$ cat src/rtl/audio_mixer_nch.sv
// N-channel time-multiplexed audio mixer: per-channel gain/mute, master volume, saturation, valid/ready output.
// Optional sticky clip flag enabled by defining MIXER_CLIP_DETECT_EN.
module audio_mixer_nch #(
  parameter int NUM_CH      = 4,
  parameter int SAMPLE_BITS = 16,
  parameter int VOLUME_BITS = 8
) (
  input  logic                                clk,
  input  logic                                rst,
  input  logic                                in_valid,
  output logic                                in_ready,
  input  logic [NUM_CH*SAMPLE_BITS-1:0]       in_samples,
  input  logic [NUM_CH*VOLUME_BITS-1:0]       ch_gain,
  input  logic [NUM_CH-1:0]                   ch_mute,
  input  logic [VOLUME_BITS-1:0]              master_vol,
  output logic                                out_valid,
  input  logic                                out_ready,
  output logic signed [SAMPLE_BITS-1:0]       out_sample,
  input  logic                                clip_clr,
  output logic                                clip_sticky
);

  localparam int KW    = (NUM_CH > 1) ? $clog2(NUM_CH) : 1;
  localparam int ACC_W = SAMPLE_BITS + VOLUME_BITS + $clog2(NUM_CH) + 1;
  localparam int SCL_W = ACC_W + VOLUME_BITS + 1;
  localparam int SH    = VOLUME_BITS - 1;

  localparam logic [KW-1:0] K_LAST = KW'(NUM_CH - 1);

  localparam logic [2:0] ST_IDLE  = 3'd0;
  localparam logic [2:0] ST_ACCUM = 3'd1;
  localparam logic [2:0] ST_SCALE = 3'd2;
  localparam logic [2:0] ST_SAT   = 3'd3;
  localparam logic [2:0] ST_OUT   = 3'd4;

  localparam logic signed [SCL_W-1:0] MAXV = SCL_W'($signed({1'b0, {(SAMPLE_BITS-1){1'b1}}}));
  localparam logic signed [SCL_W-1:0] MINV = SCL_W'($signed({1'b1, {(SAMPLE_BITS-1){1'b0}}}));

  function automatic logic is_clip(input logic signed [SCL_W-1:0] v);
    return (v > MAXV) || (v < MINV);
  endfunction

  function automatic logic signed [SAMPLE_BITS-1:0] sat_sample(input logic signed [SCL_W-1:0] v);
    if (v > MAXV)      return MAXV[SAMPLE_BITS-1:0];
    else if (v < MINV) return MINV[SAMPLE_BITS-1:0];
    else               return v[SAMPLE_BITS-1:0];
  endfunction

  logic [2:0]                       state;
  logic [KW-1:0]                    k_p0;
  logic [NUM_CH*SAMPLE_BITS-1:0]    samples_p0;
  logic [NUM_CH*VOLUME_BITS-1:0]    gain_p0;
  logic [NUM_CH-1:0]                mute_p0;
  logic [VOLUME_BITS-1:0]           master_p0;
  logic signed [ACC_W-1:0]          acc_p1;
  logic signed [SCL_W-1:0]          scaled_p2;

  logic signed [SAMPLE_BITS-1:0]    smp_arr [NUM_CH];
  logic [VOLUME_BITS-1:0]           gain_arr [NUM_CH];
  logic signed [ACC_W-1:0]          term;
  logic signed [ACC_W-1:0]          mix;
  logic signed [SCL_W-1:0]          prod;
  logic signed [SCL_W-1:0]          scl_w;

  assign in_ready  = (state == ST_IDLE);
  assign out_valid = (state == ST_OUT);

  always_comb begin
    for (int i = 0; i < NUM_CH; i++) begin
      smp_arr[i]  = samples_p0[i*SAMPLE_BITS +: SAMPLE_BITS];
      gain_arr[i] = gain_p0[i*VOLUME_BITS +: VOLUME_BITS];
    end
  end

  // Stage p1: one weighted channel per cycle into the accumulator
  always_comb begin
    term = '0;
    if (!mute_p0[k_p0])
      term = ACC_W'(smp_arr[k_p0]) * ACC_W'($signed({1'b0, gain_arr[k_p0]}));
  end

  // Stage p2: unity-normalise the mix, then apply master volume (floor shifts)
  always_comb begin
    mix   = acc_p1 >>> SH;
    prod  = SCL_W'(mix) * SCL_W'($signed({1'b0, master_p0}));
    scl_w = prod >>> SH;
  end

  always_ff @(posedge clk or posedge rst) begin
    if (rst) begin
      state      <= ST_IDLE;
      k_p0       <= '0;
      acc_p1     <= '0;
      out_sample <= '0;
    end else begin
      case (state)
        ST_IDLE: begin
          if (in_valid) begin
            state  <= ST_ACCUM;
            k_p0   <= '0;
            acc_p1 <= '0;
          end
        end
        ST_ACCUM: begin
          acc_p1 <= acc_p1 + term;
          if (k_p0 == K_LAST) state <= ST_SCALE;
          else                k_p0  <= k_p0 + KW'(1);
        end
        ST_SCALE: state <= ST_SAT;
        ST_SAT: begin
          out_sample <= sat_sample(scaled_p2);
          state      <= ST_OUT;
        end
        ST_OUT: begin
          if (out_ready) state <= ST_IDLE;
        end
        default: state <= ST_IDLE;
      endcase
    end
  end

  // Stage p0: latched input set; in-flight mix is immune to input changes
  always_ff @(posedge clk) begin
    if (state == ST_IDLE && in_valid) begin
      samples_p0 <= in_samples;
      gain_p0    <= ch_gain;
      mute_p0    <= ch_mute;
      master_p0  <= master_vol;
    end
    if (state == ST_SCALE) scaled_p2 <= scl_w;
  end

`ifdef MIXER_CLIP_DETECT_EN
  // Set has priority over a same-cycle clear
  always_ff @(posedge clk or posedge rst) begin
    if (rst)
      clip_sticky <= 1'b0;
    else if (state == ST_SAT && is_clip(scaled_p2))
      clip_sticky <= 1'b1;
    else if (clip_clr)
      clip_sticky <= 1'b0;
  end
`else
  logic unused_clip_clr;
  assign unused_clip_clr = clip_clr;
  assign clip_sticky     = 1'b0;
`endif

endmodule
$ cat config.mk
export PLATFORM = ihp-sg13g2
export DESIGN_NAME = audio_mixer_nch
export DESIGN_NICKNAME = d
export VERILOG_FILES = /design/src/rtl/audio_mixer_nch.sv
export SDC_FILE = /design/constraint.sdc
export NUM_CORES = 1
export LEC_CHECK = 0
export ABC_AREA = 1
export BUFFER_PORTS_ARGS = -buffer_cell sg13g2_buf_4
export CORE_ASPECT_RATIO = 1.75
export CORE_MARGIN = 20
export CORE_UTILIZATION = 30
export CTS_CLUSTER_DIAMETER = 150
export DETAILED_ROUTE_END_ITERATION = 6
export MAX_ROUTING_LAYER = Metal4
export SYNTH_ARGS = -nofsm -noshare
export SYNTH_HDL_FRONTEND = slang
export SYNTH_SLANG_ARGS = --single-unit
$ cat constraint.sdc
create_clock -name clk -period 9.05 [get_ports clk]
set_input_delay 0.4525 -clock clk [delete_from_list [all_inputs] [get_ports clk]]
set_output_delay 0.4525 -clock clk [all_outputs]
set_load 0.02 [all_outputs]
$ cat ihp-sg13g2_excerpts/config.mk
# Some lines of ihp-sg13g2/config.mk
# The design's config.mk overrides what is set with ?=.
export DONT_USE_CELLS += \
sg13g2_lgcp_1 \
sg13g2_sighold \
sg13g2_slgcp_1 \
sg13g2_dfrbp_2
export MIN_ROUTING_LAYER    ?= Metal2
export MAX_ROUTING_LAYER    ?= Metal5
$ cat ihp-sg13g2_excerpts/tech.lef
# Some lines of ihp-sg13g2/lef/sg13g2_tech.lef
LAYER Metal2
  TYPE ROUTING ;
  DIRECTION VERTICAL ;
  PITCH 0.48 ;
  WIDTH 0.20 ;
END Metal2
LAYER Metal3
  TYPE ROUTING ;
  DIRECTION HORIZONTAL ;
  PITCH 0.42 ;
  WIDTH 0.20 ;
END Metal3
LAYER Metal4
  TYPE ROUTING ;
  DIRECTION VERTICAL ;
  PITCH 0.48 ;
  WIDTH 0.20 ;
END Metal4
LAYER Metal5
  TYPE ROUTING ;
  DIRECTION HORIZONTAL ;
  PITCH 0.42 ;
  WIDTH 0.20 ;
END Metal5
# Some lines of ihp-sg13g2/lef/sg13g2_stdcell.lef
SITE CoreSite
  CLASS CORE ;
  SIZE 0.48 BY 3.78 ;
END CoreSite
$ cat ihp-sg13g2_excerpts/setRC.tcl
# Some lines of ihp-sg13g2/setRC.tcl
# Resistance in kohm and capacitance in pF, per um of wire. Final timing uses extracted values instead.
set_layer_rc -layer Metal2 -resistance 2.53519E-03 -capacitance 1.69121E-04
set_layer_rc -layer Metal3 -resistance 1.54329E-03 -capacitance 1.82832E-04
set_layer_rc -layer Metal4 -resistance 6.31424E-04 -capacitance 1.66454E-04
set_layer_rc -layer Metal5 -resistance 6.84051E-04 -capacitance 8.57431E-05
set_wire_rc -signal -resistance 2.07259E-03 -capacitance 1.73072E-04
set_wire_rc -clock -resistance 2.48603E-03 -capacitance 1.44812E-04
$ cat ihp-sg13g2_excerpts/cells.lib
/* Excerpt of the cell library that the flow read, with its values unchanged. Cells: for some kinds
   of gate, the type with the most instances after synthesis of the first run. It also covers part
   of the worst setup path after layout of the first run. Delay tables are given for some arcs of
   that path. The other tables are samples, cut to their first index points. Everything else is left
   out. */
/* ihp-sg13g2/lib/sg13g2_stdcell_typ_1p20V_25C.lib */
library (sg13g2_stdcell_typ_1p20V_25C) {
  delay_model : table_lookup;
  capacitive_load_unit (1,pf);
  leakage_power_unit : "1pW";
  time_unit : "1ns";
  voltage_unit : "1V";
  nom_temperature : 25;
  nom_voltage : 1.2;
  operating_conditions (sg13g2_stdcell_typ_1p20V_25C) {
    process : 1;
    temperature : 25;
    voltage : 1.2;
  }
  power_lut_template (POWER_7x7ds1) {
    variable_1 : input_transition_time;
    variable_2 : total_output_net_capacitance;
  }
  lu_table_template (TIMING_DELAY_7x7ds1) {
    variable_1 : input_net_transition;
    variable_2 : total_output_net_capacitance;
  }
  cell (sg13g2_dfrbpq_1) {
    area : 48.9888;
    pin (Q) {
      direction : "output";
      function : "IQ";
      timing () {
        related_pin : "CLK";
        timing_sense : non_unate;
        timing_type : rising_edge;
        cell_fall (TIMING_DELAY_7x7ds1) {
          index_1 ("0.0186, 0.0966, 0.174, 0.3294, 0.6408, 1.263, 2.5074");
          index_2 ("0.001, 0.0234, 0.039, 0.0648, 0.108, 0.18, 0.3");
          values ( \
            "0.154285, 0.209118, 0.243731, 0.300859, 0.396453, 0.555453, 0.820278", \
            "0.191894, 0.246853, 0.281603, 0.338701, 0.434144, 0.593605, 0.857955", \
            "0.217177, 0.272107, 0.306819, 0.363899, 0.459339, 0.618299, 0.883161", \
            "0.253708, 0.308658, 0.343414, 0.400468, 0.495945, 0.654813, 0.919667", \
            "0.304544, 0.359502, 0.394272, 0.451322, 0.546755, 0.705678, 0.97054", \
            "0.373717, 0.428682, 0.463415, 0.520528, 0.615938, 0.774976, 1.03977", \
            "0.460282, 0.51517, 0.549932, 0.607023, 0.702482, 0.861511, 1.12629" \
          );
        }
      }
    }
    pin (CLK) {
      direction : "input";
      capacitance : 0.00276968;
    }
    pin (D) {
      direction : "input";
      capacitance : 0.00141962;
    }
    pin (RESET_B) {
      direction : "input";
      capacitance : 0.00508666;
    }
    ff (IQ,IQN) {
      clear : "RESET_B'";
      clocked_on : "CLK";
      next_state : "D";
    }
  }
  cell (sg13g2_inv_1) {
    area : 5.4432;
    cell_leakage_power : 63.0032;
    pin (Y) {
      direction : "output";
      function : "!(A)";
    }
    pin (A) {
      direction : "input";
      capacitance : 0.00286745;
    }
  }
  cell (sg13g2_nand2_1) {
    area : 7.2576;
    cell_leakage_power : 81.2456;
    pin (Y) {
      direction : "output";
      function : "!(A*B)";
      timing () {
        related_pin : "A";
        timing_sense : negative_unate;
        timing_type : combinational;
        cell_rise (TIMING_DELAY_7x7ds1) {
          index_1 ("0.0186, 0.0966, 0.174, 0.3294, 0.6408, 1.263, 2.5074");
          index_2 ("0.001, 0.0234, 0.039, 0.0648, 0.108, 0.18, 0.3");
          values ( \
            "0.022718, 0.0868603, 0.130096, 0.20142, 0.320847, 0.520133, 0.85146", \
            "0.0437056, 0.129513, 0.174291, 0.246105, 0.365471, 0.565524, 0.89649", \
            "0.0541793, 0.163308, 0.213434, 0.287968, 0.407899, 0.606988, 0.938816", \
            "0.0673349, 0.215685, 0.278617, 0.36541, 0.493274, 0.695091, 1.0268", \
            "0.0822709, 0.29173, 0.37664, 0.49014, 0.644312, 0.865312, 1.20561", \
            "0.0964593, 0.388683, 0.511224, 0.665425, 0.871485, 1.1448, 1.53076", \
            "0.10454, 0.507495, 0.681373, 0.905076, 1.19194, 1.56387, 2.05647" \
          );
        }
      }
      internal_power () {
        related_pin : "B";
        rise_power (POWER_7x7ds1) {
          index_1 ("0.0186, 0.0966");
          index_2 ("0.001, 0.0234, 0.039");
          values ( \
            "0.00191815, 0.00206323, 0.00203896", \
            "0.00176814, 0.00192937, 0.00193448" \
          );
        }
      }
    }
    pin (A) {
      direction : "input";
      capacitance : 0.00288593;
    }
    pin (B) {
      direction : "input";
      capacitance : 0.00297812;
    }
  }
  cell (sg13g2_nor2_1) {
    area : 7.2576;
    cell_leakage_power : 82.9235;
    pin (Y) {
      direction : "output";
      function : "!(A+B)";
      internal_power () {
        related_pin : "B";
        rise_power (POWER_7x7ds1) {
          index_1 ("0.0186, 0.0966");
          index_2 ("0.001, 0.0234, 0.039");
          values ( \
            "0.00214703, 0.00254861, 0.00255102", \
            "0.00206685, 0.00230515, 0.00233929" \
          );
        }
      }
    }
    pin (A) {
      direction : "input";
      capacitance : 0.00304068;
    }
    pin (B) {
      direction : "input";
      capacitance : 0.00291906;
    }
  }
  cell (sg13g2_nor2b_1) {
    area : 9.072;
    pin (Y) {
      direction : "output";
      function : "!(A+!B_N)";
      timing () {
        related_pin : "B_N";
        timing_sense : positive_unate;
        timing_type : combinational;
        cell_rise (TIMING_DELAY_7x7ds1) {
          index_1 ("0.0186, 0.0966, 0.174, 0.3294, 0.6408, 1.263, 2.5074");
          index_2 ("0.001, 0.0234, 0.039, 0.0648, 0.108, 0.18, 0.3");
          values ( \
            "0.0718906, 0.203199, 0.292994, 0.441362, 0.689935, 1.10338, 1.79305", \
            "0.105429, 0.236985, 0.327056, 0.475574, 0.724119, 1.13847, 1.82787", \
            "0.126989, 0.258726, 0.348764, 0.49739, 0.746092, 1.15988, 1.85035", \
            "0.15766, 0.290193, 0.380441, 0.529099, 0.777586, 1.19165, 1.88131", \
            "0.199678, 0.335331, 0.425212, 0.574097, 0.822785, 1.23694, 1.92687", \
            "0.257633, 0.399417, 0.489182, 0.638048, 0.887326, 1.3009, 1.99071", \
            "0.33249, 0.488753, 0.578974, 0.728364, 0.977157, 1.39116, 2.08124" \
          );
        }
      }
    }
    pin (A) {
      direction : "input";
      capacitance : 0.00292348;
    }
    pin (B_N) {
      direction : "input";
      capacitance : 0.00226593;
    }
  }
}
# == Cells and area after synthesis of the first run, for the excerpt's cell types ==
# synth_cells_by_type
lib_cell,count,area_um2
nand2_1,477,3461.9
nor2_1,305,2213.6
inv_1,258,1404.3
dfrbpq_1,177,8671.0
nor2b_1,77,698.5
types not in the excerpt (33),1556,18284.3
total,2850,34733.7

# == Slew, load and delay along the final worst setup path of the first run ==
# Loads are pin plus wire capacitance. Wire resistance can move a delay away from a plain table lookup.
# layout_path_start
kind,register -> register
launch_clk_at_ns,0.2979
# layout_path_arcs
lib_cell,pins,edges,input_wire_delay_ns,input_transition_ns,load_pF,cell_delay_ns
dfrbpq_1,CLK to Q,rise to fall,0.0000,0.0209,0.0170,0.1944
buf_1,A to X,fall to fall,0.0002,0.0602,0.0529,0.1914
buf_1,A to X,fall to fall,0.0003,0.1679,0.0440,0.2072
nand2_2,A to Y,fall to rise,0.0013,0.1419,0.0323,0.1152
buf_1,A to X,rise to rise,0.0004,0.0977,0.0584,0.2462
inv_4,A to Y,rise to fall,0.0023,0.2423,0.0347,0.0911
buf_1,A to X,fall to fall,0.0007,0.0685,0.0441,0.1755
a22oi_1,B2 to Y,fall to rise,0.0012,0.1414,0.0058,0.1186
nor2b_1,B_N to Y,rise to rise,0.0001,0.0957,0.0477,0.3750
inv_1,A to Y,rise to fall,0.0031,0.4005,0.0150,0.1631
nand2_1,A to Y,fall to rise,0.0001,0.1278,0.0105,0.0884
xor2_1,B to X,rise to rise,0.0001,0.0746,0.0104,0.1517
(+16 left out),--,--,--,--,--,--
nand3_1,A to Y,rise to fall,0.0000,0.0467,0.0112,0.1173
nand2_2,A to Y,fall to rise,0.0001,0.1149,0.0085,0.0569
nand3_1,A to Y,rise to fall,0.0001,0.0442,0.0120,0.1211
nand2_2,A to Y,fall to rise,0.0002,0.1300,0.0095,0.0616
nand3_1,A to Y,rise to fall,0.0001,0.0482,0.0120,0.1227
nand2_2,A to Y,fall to rise,0.0001,0.1303,0.0084,0.0592
nand3_1,A to Y,rise to fall,0.0001,0.0464,0.0100,0.1096
nand2_2,A to Y,fall to rise,0.0001,0.1061,0.0119,0.0623
nand4_1,A to Y,rise to fall,0.0001,0.0484,0.0079,0.1233
nand3_1,A to Y,fall to rise,0.0000,0.1278,0.0043,0.0678
nand3_1,B to Y,rise to fall,0.0000,0.0519,0.0075,0.1046
nand2_2,A to Y,fall to rise,0.0001,0.0903,0.0022,0.0398
# layout_path_end
t_arrival_ns,5.3938
required_time_ns,9.2364
slack_ns,3.8426

==> results of run 1 <==
==> critical path: cells and delay by family (launching register included) <==
kind / cells / cell delay [ns]
AO/OA/AOI/OAI: 1 / 0.12
buffers and inverters: 6 / 1.08
XOR/XNOR: 8 / 1.28
AND/OR/NAND/NOR: 24 / 2.41
flip-flops: 1 / 0.19
==> routing by layer <==
layer / vias to the layer above / part of all wire / wire length, um
Metal5: - / 0 / 0
Metal4: 0 / 0.034 / 2240
Metal3: 348 / 0.38 / 24800
Metal2: 7216 / 0.59 / 38400
Metal1: 9606 / - / -
==> registers in the layout (all words and copies together) (netlist names) <==
| register | flops |
|---|---|
| gain_p0 | 32 |
| acc_p1 | 27 |
| master_p0 | 8 |
| state | 3 |
| mute_p0 | 4 |
| k_p0 | 2 |
| samples_p0 | 64 |
| scaled_p2 | 21 |
| out_sample | 16 |
==> stage by stage <==
stage | hold WS [ns] | util | cells
5_1_grt | 0.253 | 0.343 | 3154
2_1_floorplan | 0.271 | - | 2978
3_5_place_dp | 0.293 | 0.323 | 3090
3_3_place_gp | 0.285 | 0.323 | 3090
6_report | 0.293 | 0.343 | 3154
4_1_cts | 0.272 | 0.343 | 3154
==> cells by family after synthesis <==
logic type	synth area share
mux	0.0512
simple gates	0.308
other cells	0.000418
buf+inv	0.0844
xor+xnor	0.189
compound gates	0.118
flops	0.250
==> cell type report <==
| cell class | count | area [sq um] | area share |
|---|---|---|---|
| Inverter | 272 | 1550 | 0.0394 |
| Tie cell | 130 | 943 | 0.0240 |
| Clock buffer | 49 | 2220 | 0.0566 |
| Sequential cell | 177 | 8670 | 0.221 |
| Clock inverter | 15 | 81.6 | 0.00208 |
| Multi-Input combinational cell | 2269 | 23100 | 0.589 |
| Timing Repair Buffer | 242 | 2690 | 0.0686 |
==> cell usage in the layout (no fill, tap or decap) <==
cell type    n
a21o_1      58
a21oi_1    155
a21oi_2      6
a221oi_1     2
a22oi_1     32
and2_1      57
and3_1       1
buf_1      113
buf_16      49
buf_4      129
dfrbpq_1   177
inv_1      273
inv_2        7
inv_4        5
inv_8        2
mux2_1      98
nand2_1    477
nand2_2     67
nand2b_1    91
nand2b_2     5
nand3_1    127
nand3b_1    13
nand4_1      4
nor2_1     305
nor2_2      28
nor2b_1     77
nor2b_2      2
nor3_1      32
nor3_2       3
nor4_1       2
o21ai_1    164
or2_1       11
tiehi      129
tielo        1
xnor2_1    231
xor2_1     221
==> final timing paths <==
kind,to,slack (ns),cells after the start
max in group asynchronous,out_sample[2],7.85,5
hold reg to reg,samples_p0[8],0.29,2
min in group asynchronous,k_p0[1],0.64,3
setup reg to reg,acc_p1[26],3.84,39
setup / recovery,acc_p1[26],3.84,39
hold / removal,samples_p0[8],0.29,2
==> impl_metrics.env, run 1 <==
export IMPL_cp_max_fo=8
export IMPL_cts_buffers=49
export IMPL_grt_busiest_layer="Metal2"
export IMPL_setup_viol=0
export IMPL_grt_util_all_layers=0.0814
export IMPL_root_buffer="buf_16"
export IMPL_worst_setup_path_type="reg -> reg"
export IMPL_placed_area_sq_um=37000
export IMPL_slew_limit_headroom=0.772
export IMPL_drtIter0Drc=654
export IMPL_postCtsSetupRepairBufs=0
export IMPL_crit_arrival_ns=5.39
export IMPL_worstSetupEndpointType="flip-flop"
export IMPL_antennaDiodeCount=0
export IMPL_antenna_found_initial=0
export IMPL_drc=0
export IMPL_use_metal3=0.0844
export IMPL_viasPerCell=5.44
export IMPL_drv_fanout=1
export IMPL_synth_distinct_cells=38
export IMPL_clk_latency_ns=0.31
export IMPL_detail_route_antenna_nets=0
export IMPL_critPathRequiredTime_ns=9.24
export IMPL_layout_drive_gt1_share=0.0961
export IMPL_period_share=0.575
export IMPL_final_nets=3254
export IMPL_rsz0062_at_grt="no"
export IMPL_tap_cells=0
export IMPL_synthCells=2850
export IMPL_slew_violations=0
export IMPL_min_path_type="reg -> reg"
export IMPL_fin_ws_ns=3.84
export IMPL_synth_commonest_cells="477 x nand2_1, 305 x nor2_1, 258 x inv_1, 231 x xnor2_1, 221 x xor2_1"
export IMPL_syn_area_per_cell_sq_um=12.2
export IMPL_synth_area_leaders="dfrbpq_1 25%, nand2_1 10%, xnor2_1 9.7%"
export IMPL_status="finished with violations"
export IMPL_use_metal4=0.00150
export IMPL_cap_viol_max_count=0
export IMPL_die_area_sq_um=146000
export IMPL_wl_per_cell_um=20.7
export IMPL_start_util=0.303
export IMPL_grt_pass1_vias=16800
export IMPL_seq_area_frac_synth=0.250
export IMPL_hp_start="samples_p0[8]"
export IMPL_grt_pass1_wl_um=104000
export IMPL_fillers=7750
export IMPL_dp_hpwl_um=55200
export IMPL_fmax_mhz=192
export IMPL_vias=17200
export IMPL_clkTransAtPathRegs_ns=0.02
export IMPL_grt_max_degree=17
export IMPL_tightest_slew_ns=0.572
export IMPL_gr_total_overflow=0
export IMPL_cp_slowest_cell="nor2b_1"
export IMPL_ioPinCount=132
export IMPL_cts_sinks=177
export IMPL_core_sq_um=115000
export IMPL_dr_pass1_iters=5
export IMPL_violations="fanout limit"
export IMPL_final_setup_tns_ns=0
export IMPL_gp_congestion=0.619
export IMPL_netlist_area_sq_um=34700
export IMPL_clockBufferDepth=3
export IMPL_area_delta_synth_final_pct=13.1
export IMPL_setup_worst_path_start="k_p0[0]"
export IMPL_synth_most_common_cell="nand2_1"
export IMPL_rows=118
export IMPL_cts_htree_levels=5
export IMPL_yosysTopAreaCell="dfrbpq_1"
export IMPL_dpl_worst_slack_ns=3.79
export IMPL_use_metal2=0.157
export IMPL_yosys_warnings=1
export IMPL_netlist_area_leader_share=0.250
export IMPL_slowest_delay_ns=0.37
export IMPL_ctsHoldBuffers=0
export IMPL_hold_violations=0
export IMPL_yosys_most_used_dff="dfrbpq_1"
export IMPL_start_kind="flip-flop"
export IMPL_cts_tree="done"
export IMPL_r2r_start="k_p0[0]"
export IMPL_die_x_um=297
export IMPL_finClkSkew_ns=0.0181
export IMPL_die_y_um=490
export IMPL_yosys_register_bits=177
export IMPL_cts_repair_resized=0
export IMPL_routed_wl_um=65400
export IMPL_io_buffers=129
export IMPL_stdcell_area_sq_um=39300
export IMPL_path_common_cell="nand2_2"
export IMPL_period_needed_ns=5.21
Power of run 1 is not shown: default switching activity piles up to over one toggle a cycle in this logic, so the estimate is an artifact.
==> run 2: changes to the inputs <==
- clock period: 9.05 -> 5.3 ns (I/O delays scaled with it)
==> impl_metrics.env, run 2 (synthesis results as in run 1) <==
export IMPL_vias=17200
export IMPL_rr_worst_depth=46
export IMPL_ioPinCount=132
export IMPL_grt_pass1_vias=16800
export IMPL_cap_viol_max_count=0
export IMPL_use_metal4=0.00182
export IMPL_rsz0062_at_grt="no"
export IMPL_dr_pass1_iters=5
export IMPL_tightest_slew_ns=0.602
export IMPL_wl_per_cell_um=20.7
export IMPL_routed_wl_um=65500
export IMPL_dp_hpwl_um=55200
export IMPL_drc=0
export IMPL_antenna_found_initial=0
export IMPL_core_sq_um=115000
export IMPL_clockBufferDepth=3
export IMPL_cts_sinks=177
export IMPL_slew_limit_headroom=0.760
export IMPL_status="finished with violations"
export IMPL_fin_ws_ns=0.536
export IMPL_setup_viol=0
export IMPL_start_kind="flip-flop"
export IMPL_final_setup_tns_ns=0
export IMPL_grt_max_degree=17
export IMPL_cp_slowest_cell="dfrbpq_1"
export IMPL_largest_reg_flops=64
export IMPL_cts_buffers=49
export IMPL_root_buffer="buf_16"
export IMPL_reg_largest_list="samples_p0 (64), gain_p0 (32), acc_p1 (27)"
export IMPL_finClkSkew_ns=0.00898
export IMPL_worst_setup_path_type="reg -> reg"
export IMPL_ctsHoldBuffers=0
export IMPL_cts_htree_levels=5
export IMPL_grt_busiest_layer="Metal2"
export IMPL_grt_pass1_wl_um=104000
export IMPL_viasPerCell=5.43
export IMPL_io_buffers=129
export IMPL_slowest_delay_ns=0.28
export IMPL_gp_congestion=0.622
export IMPL_clkTransAtPathRegs_ns=0.02
export IMPL_die_area_sq_um=146000
export IMPL_fmax_mhz=210
export IMPL_die_y_um=490
export IMPL_critPathRequiredTime_ns=5.48
export IMPL_dpl_worst_slack_ns=0.383
export IMPL_die_x_um=297
export IMPL_path_common_cell="nand3_1"
export IMPL_final_nets=3259
export IMPL_cp_max_fo=8
export IMPL_use_metal2=0.156
export IMPL_hold_violations=0
export IMPL_final_cell_mix="477 x nand2_1, 305 x nor2_1, 273 x inv_1"
export IMPL_period_needed_ns=4.76
export IMPL_clk_latency_ns=0.30
export IMPL_grt_util_all_layers=0.0810
export IMPL_period_share=0.899
export IMPL_worstSetupEndpointType="flip-flop"
export IMPL_hold_depth=3
export IMPL_min_path_type="in -> reg"
export IMPL_utilization=0.343
export IMPL_crit_arrival_ns=4.95
export IMPL_largest_register="samples_p0"
export IMPL_drtIter0Drc=721
export IMPL_tap_cells=0
export IMPL_gr_total_overflow=0
export IMPL_fillers=7786
export IMPL_detail_route_antenna_nets=0
export IMPL_cts_tree="done"
export IMPL_antennaDiodeCount=0
export IMPL_slew_violations=0
export IMPL_violations="fanout limit"
export IMPL_drv_fanout=1
export IMPL_final_common_cell="nand2_1"
export IMPL_area_delta_synth_final_pct=13.2
export IMPL_start_util=0.303
export IMPL_use_metal3=0.0840
export IMPL_layout_drive_gt1_share=0.0975
export IMPL_rows=118
==> run 2: area by class of cell <==
| cell class | count | area (sq um) | area share |
|---|---|---|---|
| inverters | 272 | 1550 | 0.0393 |
| tie cells | 130 | 943 | 0.0240 |
| multi-input cells | 2269 | 23100 | 0.588 |
| clock inverters | 15 | 81.6 | 0.00208 |
| flip-flops and latches | 177 | 8670 | 0.221 |
| clock buffers | 49 | 2220 | 0.0565 |
| repair buffers | 247 | 2740 | 0.0696 |
==> run 2: what timing repair did <==
action / in CTS / in global routing
endpoints found under the setup margin: 0 / 4
setup buffers: 0 / 1
gates resized for setup: 0 / 4
==> run 2: through the flow <==
| step | hold slack (ns) | cell area (sq um) | cells |
|---|---|---|---|
| floorplan | 0.271 | 35700 | 2978 |
| global placement | 0.283 | 37000 | 3094 |
| detailed placement | 0.288 | 37000 | 3094 |
| CTS | 0.0802 | 39300 | 3158 |
| global route | 0.0735 | 39300 | 3159 |
| finish | 0.143 | 39300 | 3159 |
==> run 2: layer usage <==
metal | up-vias | wire length (um)
Metal4 | 0 | 2680
Metal5 | - | 0
Metal3 | 333 | 24900
Metal2 | 7219 | 37900
Metal1 | 9612 | -
==> run 2: path summary, 6_finish.rpt <==
kind / slack [ns] / start / to
setup reg to reg: 0.54 / k_p0[1] / acc_p1[26]
max in group asynchronous: 4.17 / rst / out_sample[10]
hold / removal: 0.14 / ch_gain[31] / gain_p0[31]
min in group asynchronous: 0.36 / rst / acc_p1[10]
setup / recovery: 0.54 / k_p0[1] / acc_p1[26]
hold reg to reg: 0.29 / samples_p0[8] / samples_p0[8]
==> run 2: critical path, delay by kind of cell, from the launching register on <==
kind	cells	cell delay, ns
XOR/XNOR	1	0.13
buffers and inverters	6	0.79
flip-flops	1	0.28
AND/OR/NAND/NOR	39	3.38
Power of run 2 is left out for the same reason.
==> run 3: changes to the inputs <==
- REMOVE_ABC_BUFFERS: unset -> 1
==> impl_metrics.env, run 3 (synthesis results as in run 1) <==
export IMPL_cap_viol_max_count=0
export IMPL_slew_violations=0
export IMPL_vias=17000
export IMPL_cp_max_fo=8
export IMPL_final_common_cell="nand2_1"
export IMPL_final_setup_tns_ns=0
export IMPL_grt_pass1_wl_um=104000
export IMPL_clk_latency_ns=0.31
export IMPL_final_nets=3261
export IMPL_slowest_delay_ns=0.34
export IMPL_die_area_sq_um=146000
export IMPL_reg2reg_to="acc_p1[26]"
export IMPL_rows=118
export IMPL_critPathRequiredTime_ns=5.49
export IMPL_antenna_found_initial=1
export IMPL_r2r_slack_ns=0.61
export IMPL_slew_limit_headroom=0.809
export IMPL_rsz0062_at_grt="no"
export IMPL_hold_violations=0
export IMPL_tap_cells=0
export IMPL_cts_buffers=49
export IMPL_fmax_mhz=213
export IMPL_final_cell_mix="477 x nand2_1, 304 x nor2_1, 273 x inv_1"
export IMPL_violations="fanout limit"
export IMPL_crit_arrival_ns=4.87
export IMPL_path_common_cell="nand2_2"
export IMPL_area_delta_synth_final_pct=13.3
export IMPL_wl_per_cell_um=20.8
export IMPL_grt_max_degree=17
export IMPL_cts_htree_levels=5
export IMPL_layout_drive_gt1_share=0.0993
export IMPL_reg_largest_list="samples_p0 (64), gain_p0 (32), acc_p1 (27)"
export IMPL_die_y_um=490
export IMPL_cts_sinks=177
export IMPL_cts_tree="done"
export IMPL_r2r_start="k_p0[1]"
export IMPL_setup_viol=0
export IMPL_hp_start="ch_gain[31]"
export IMPL_start_util=0.303
export IMPL_period_share=0.885
export IMPL_grt_pass1_vias=16700
export IMPL_largest_register="samples_p0"
export IMPL_root_buffer="buf_16"
export IMPL_drv_fanout=1
export IMPL_core_sq_um=115000
export IMPL_routed_wl_um=65700
export IMPL_drtIter0Drc=825
export IMPL_tightest_slew_ns=0.479
export IMPL_crit_family="simple AND/OR/NAND/NOR gates"
export IMPL_largest_reg_flops=64
export IMPL_die_x_um=297
export IMPL_min_path_type="in -> reg"
export IMPL_cp_slowest_cell="nor2_1"
export IMPL_start_kind="flip-flop"
export IMPL_dp_hpwl_um=56200
export IMPL_finClkSkew_ns=0.00839
export IMPL_holdPathEnd="gain_p0[31]"
export IMPL_status="finished with violations"
export IMPL_gr_total_overflow=0
export IMPL_rr_worst_depth=37
export IMPL_grt_util_all_layers=0.0822
export IMPL_io_buffers=129
export IMPL_clockBufferDepth=3
export IMPL_gp_congestion=0.607
export IMPL_antennaDiodeCount=0
export IMPL_dr_pass1_iters=4
export IMPL_ioPinCount=132
export IMPL_clkTransAtPathRegs_ns=0.02
export IMPL_drc=0
export IMPL_period_needed_ns=4.69
export IMPL_detail_route_antenna_nets=0
export IMPL_viasPerCell=5.38
export IMPL_utilization=0.344
export IMPL_worst_path_buf_inv=3
export IMPL_worstSetupEndpointType="flip-flop"
export IMPL_worst_setup_path_type="reg -> reg"
export IMPL_hold_depth=3
-- run 3: cell types whose count changed in the layout (fill, tap and decap cells not counted), sizes merged --
cell	previous run	this run
buf	296	298
-- run 3: cell type report --
cell class,count,area [sq um]
fillers,7698,75200
multi-input cells,2269,23100
flip-flops and latches,177,8670
repair buffers,249,2780
clock buffers,49,2220
inverters,272,1550
tie cells,130,943
clock inverters,15,81.6
-- run 3: layer usage --
metal	wire length, um	GRT usage	up-vias
Metal1	-	-	9605
Metal2	39200	0.165	7057
Metal3	23700	0.0808	353
Metal4	2790	0.000781	0
Metal5	0	-	-
-- run 3: stage by stage --
stage	setup slack [ns]	instance area (sq um)	instances	hold WS, ns
floorplan	0.813	34300	2848	0.271
global placement	0.367	37000	3094	0.286
global route	0.00151	39400	3161	0.0719
detailed placement	0.270	37000	3094	0.286
CTS	0.260	39300	3158	0.0698
finish	0.611	39400	3161	0.139
-- run 3: tightest hold or removal path, delay by kind of cell --
family	cells	cell delay (ns)
AO/OA/AOI/OAI	1	0.03
buffers and inverters	1	0.06
AND/OR/NAND/NOR	1	0.05
-- run 3: what timing repair did --
item / 4_1_cts / 5_1_grt
hold endpoints to repair: 0 / 0
setup buffers: 0 / 3
gates resized for setup: 0 / 6
hold buffers: 0 / 0
endpoints found under the setup margin: 0 / 4
-- run 3: how the worst max path moves through the flow --
stage                 start          to  slack, ns  cells past startpoint
global route        k_p0[0]  acc_p1[26]      0.002                     45
CTS                 k_p0[1]  acc_p1[26]       0.26                     41
floorplan           k_p0[0]  acc_p1[26]       0.81                     41
detailed placement  k_p0[1]  acc_p1[26]       0.27                     41
finish              k_p0[1]  acc_p1[26]       0.61                     37
global placement    k_p0[1]  acc_p1[26]       0.37                     41
Power of run 3 is left out for the same reason.
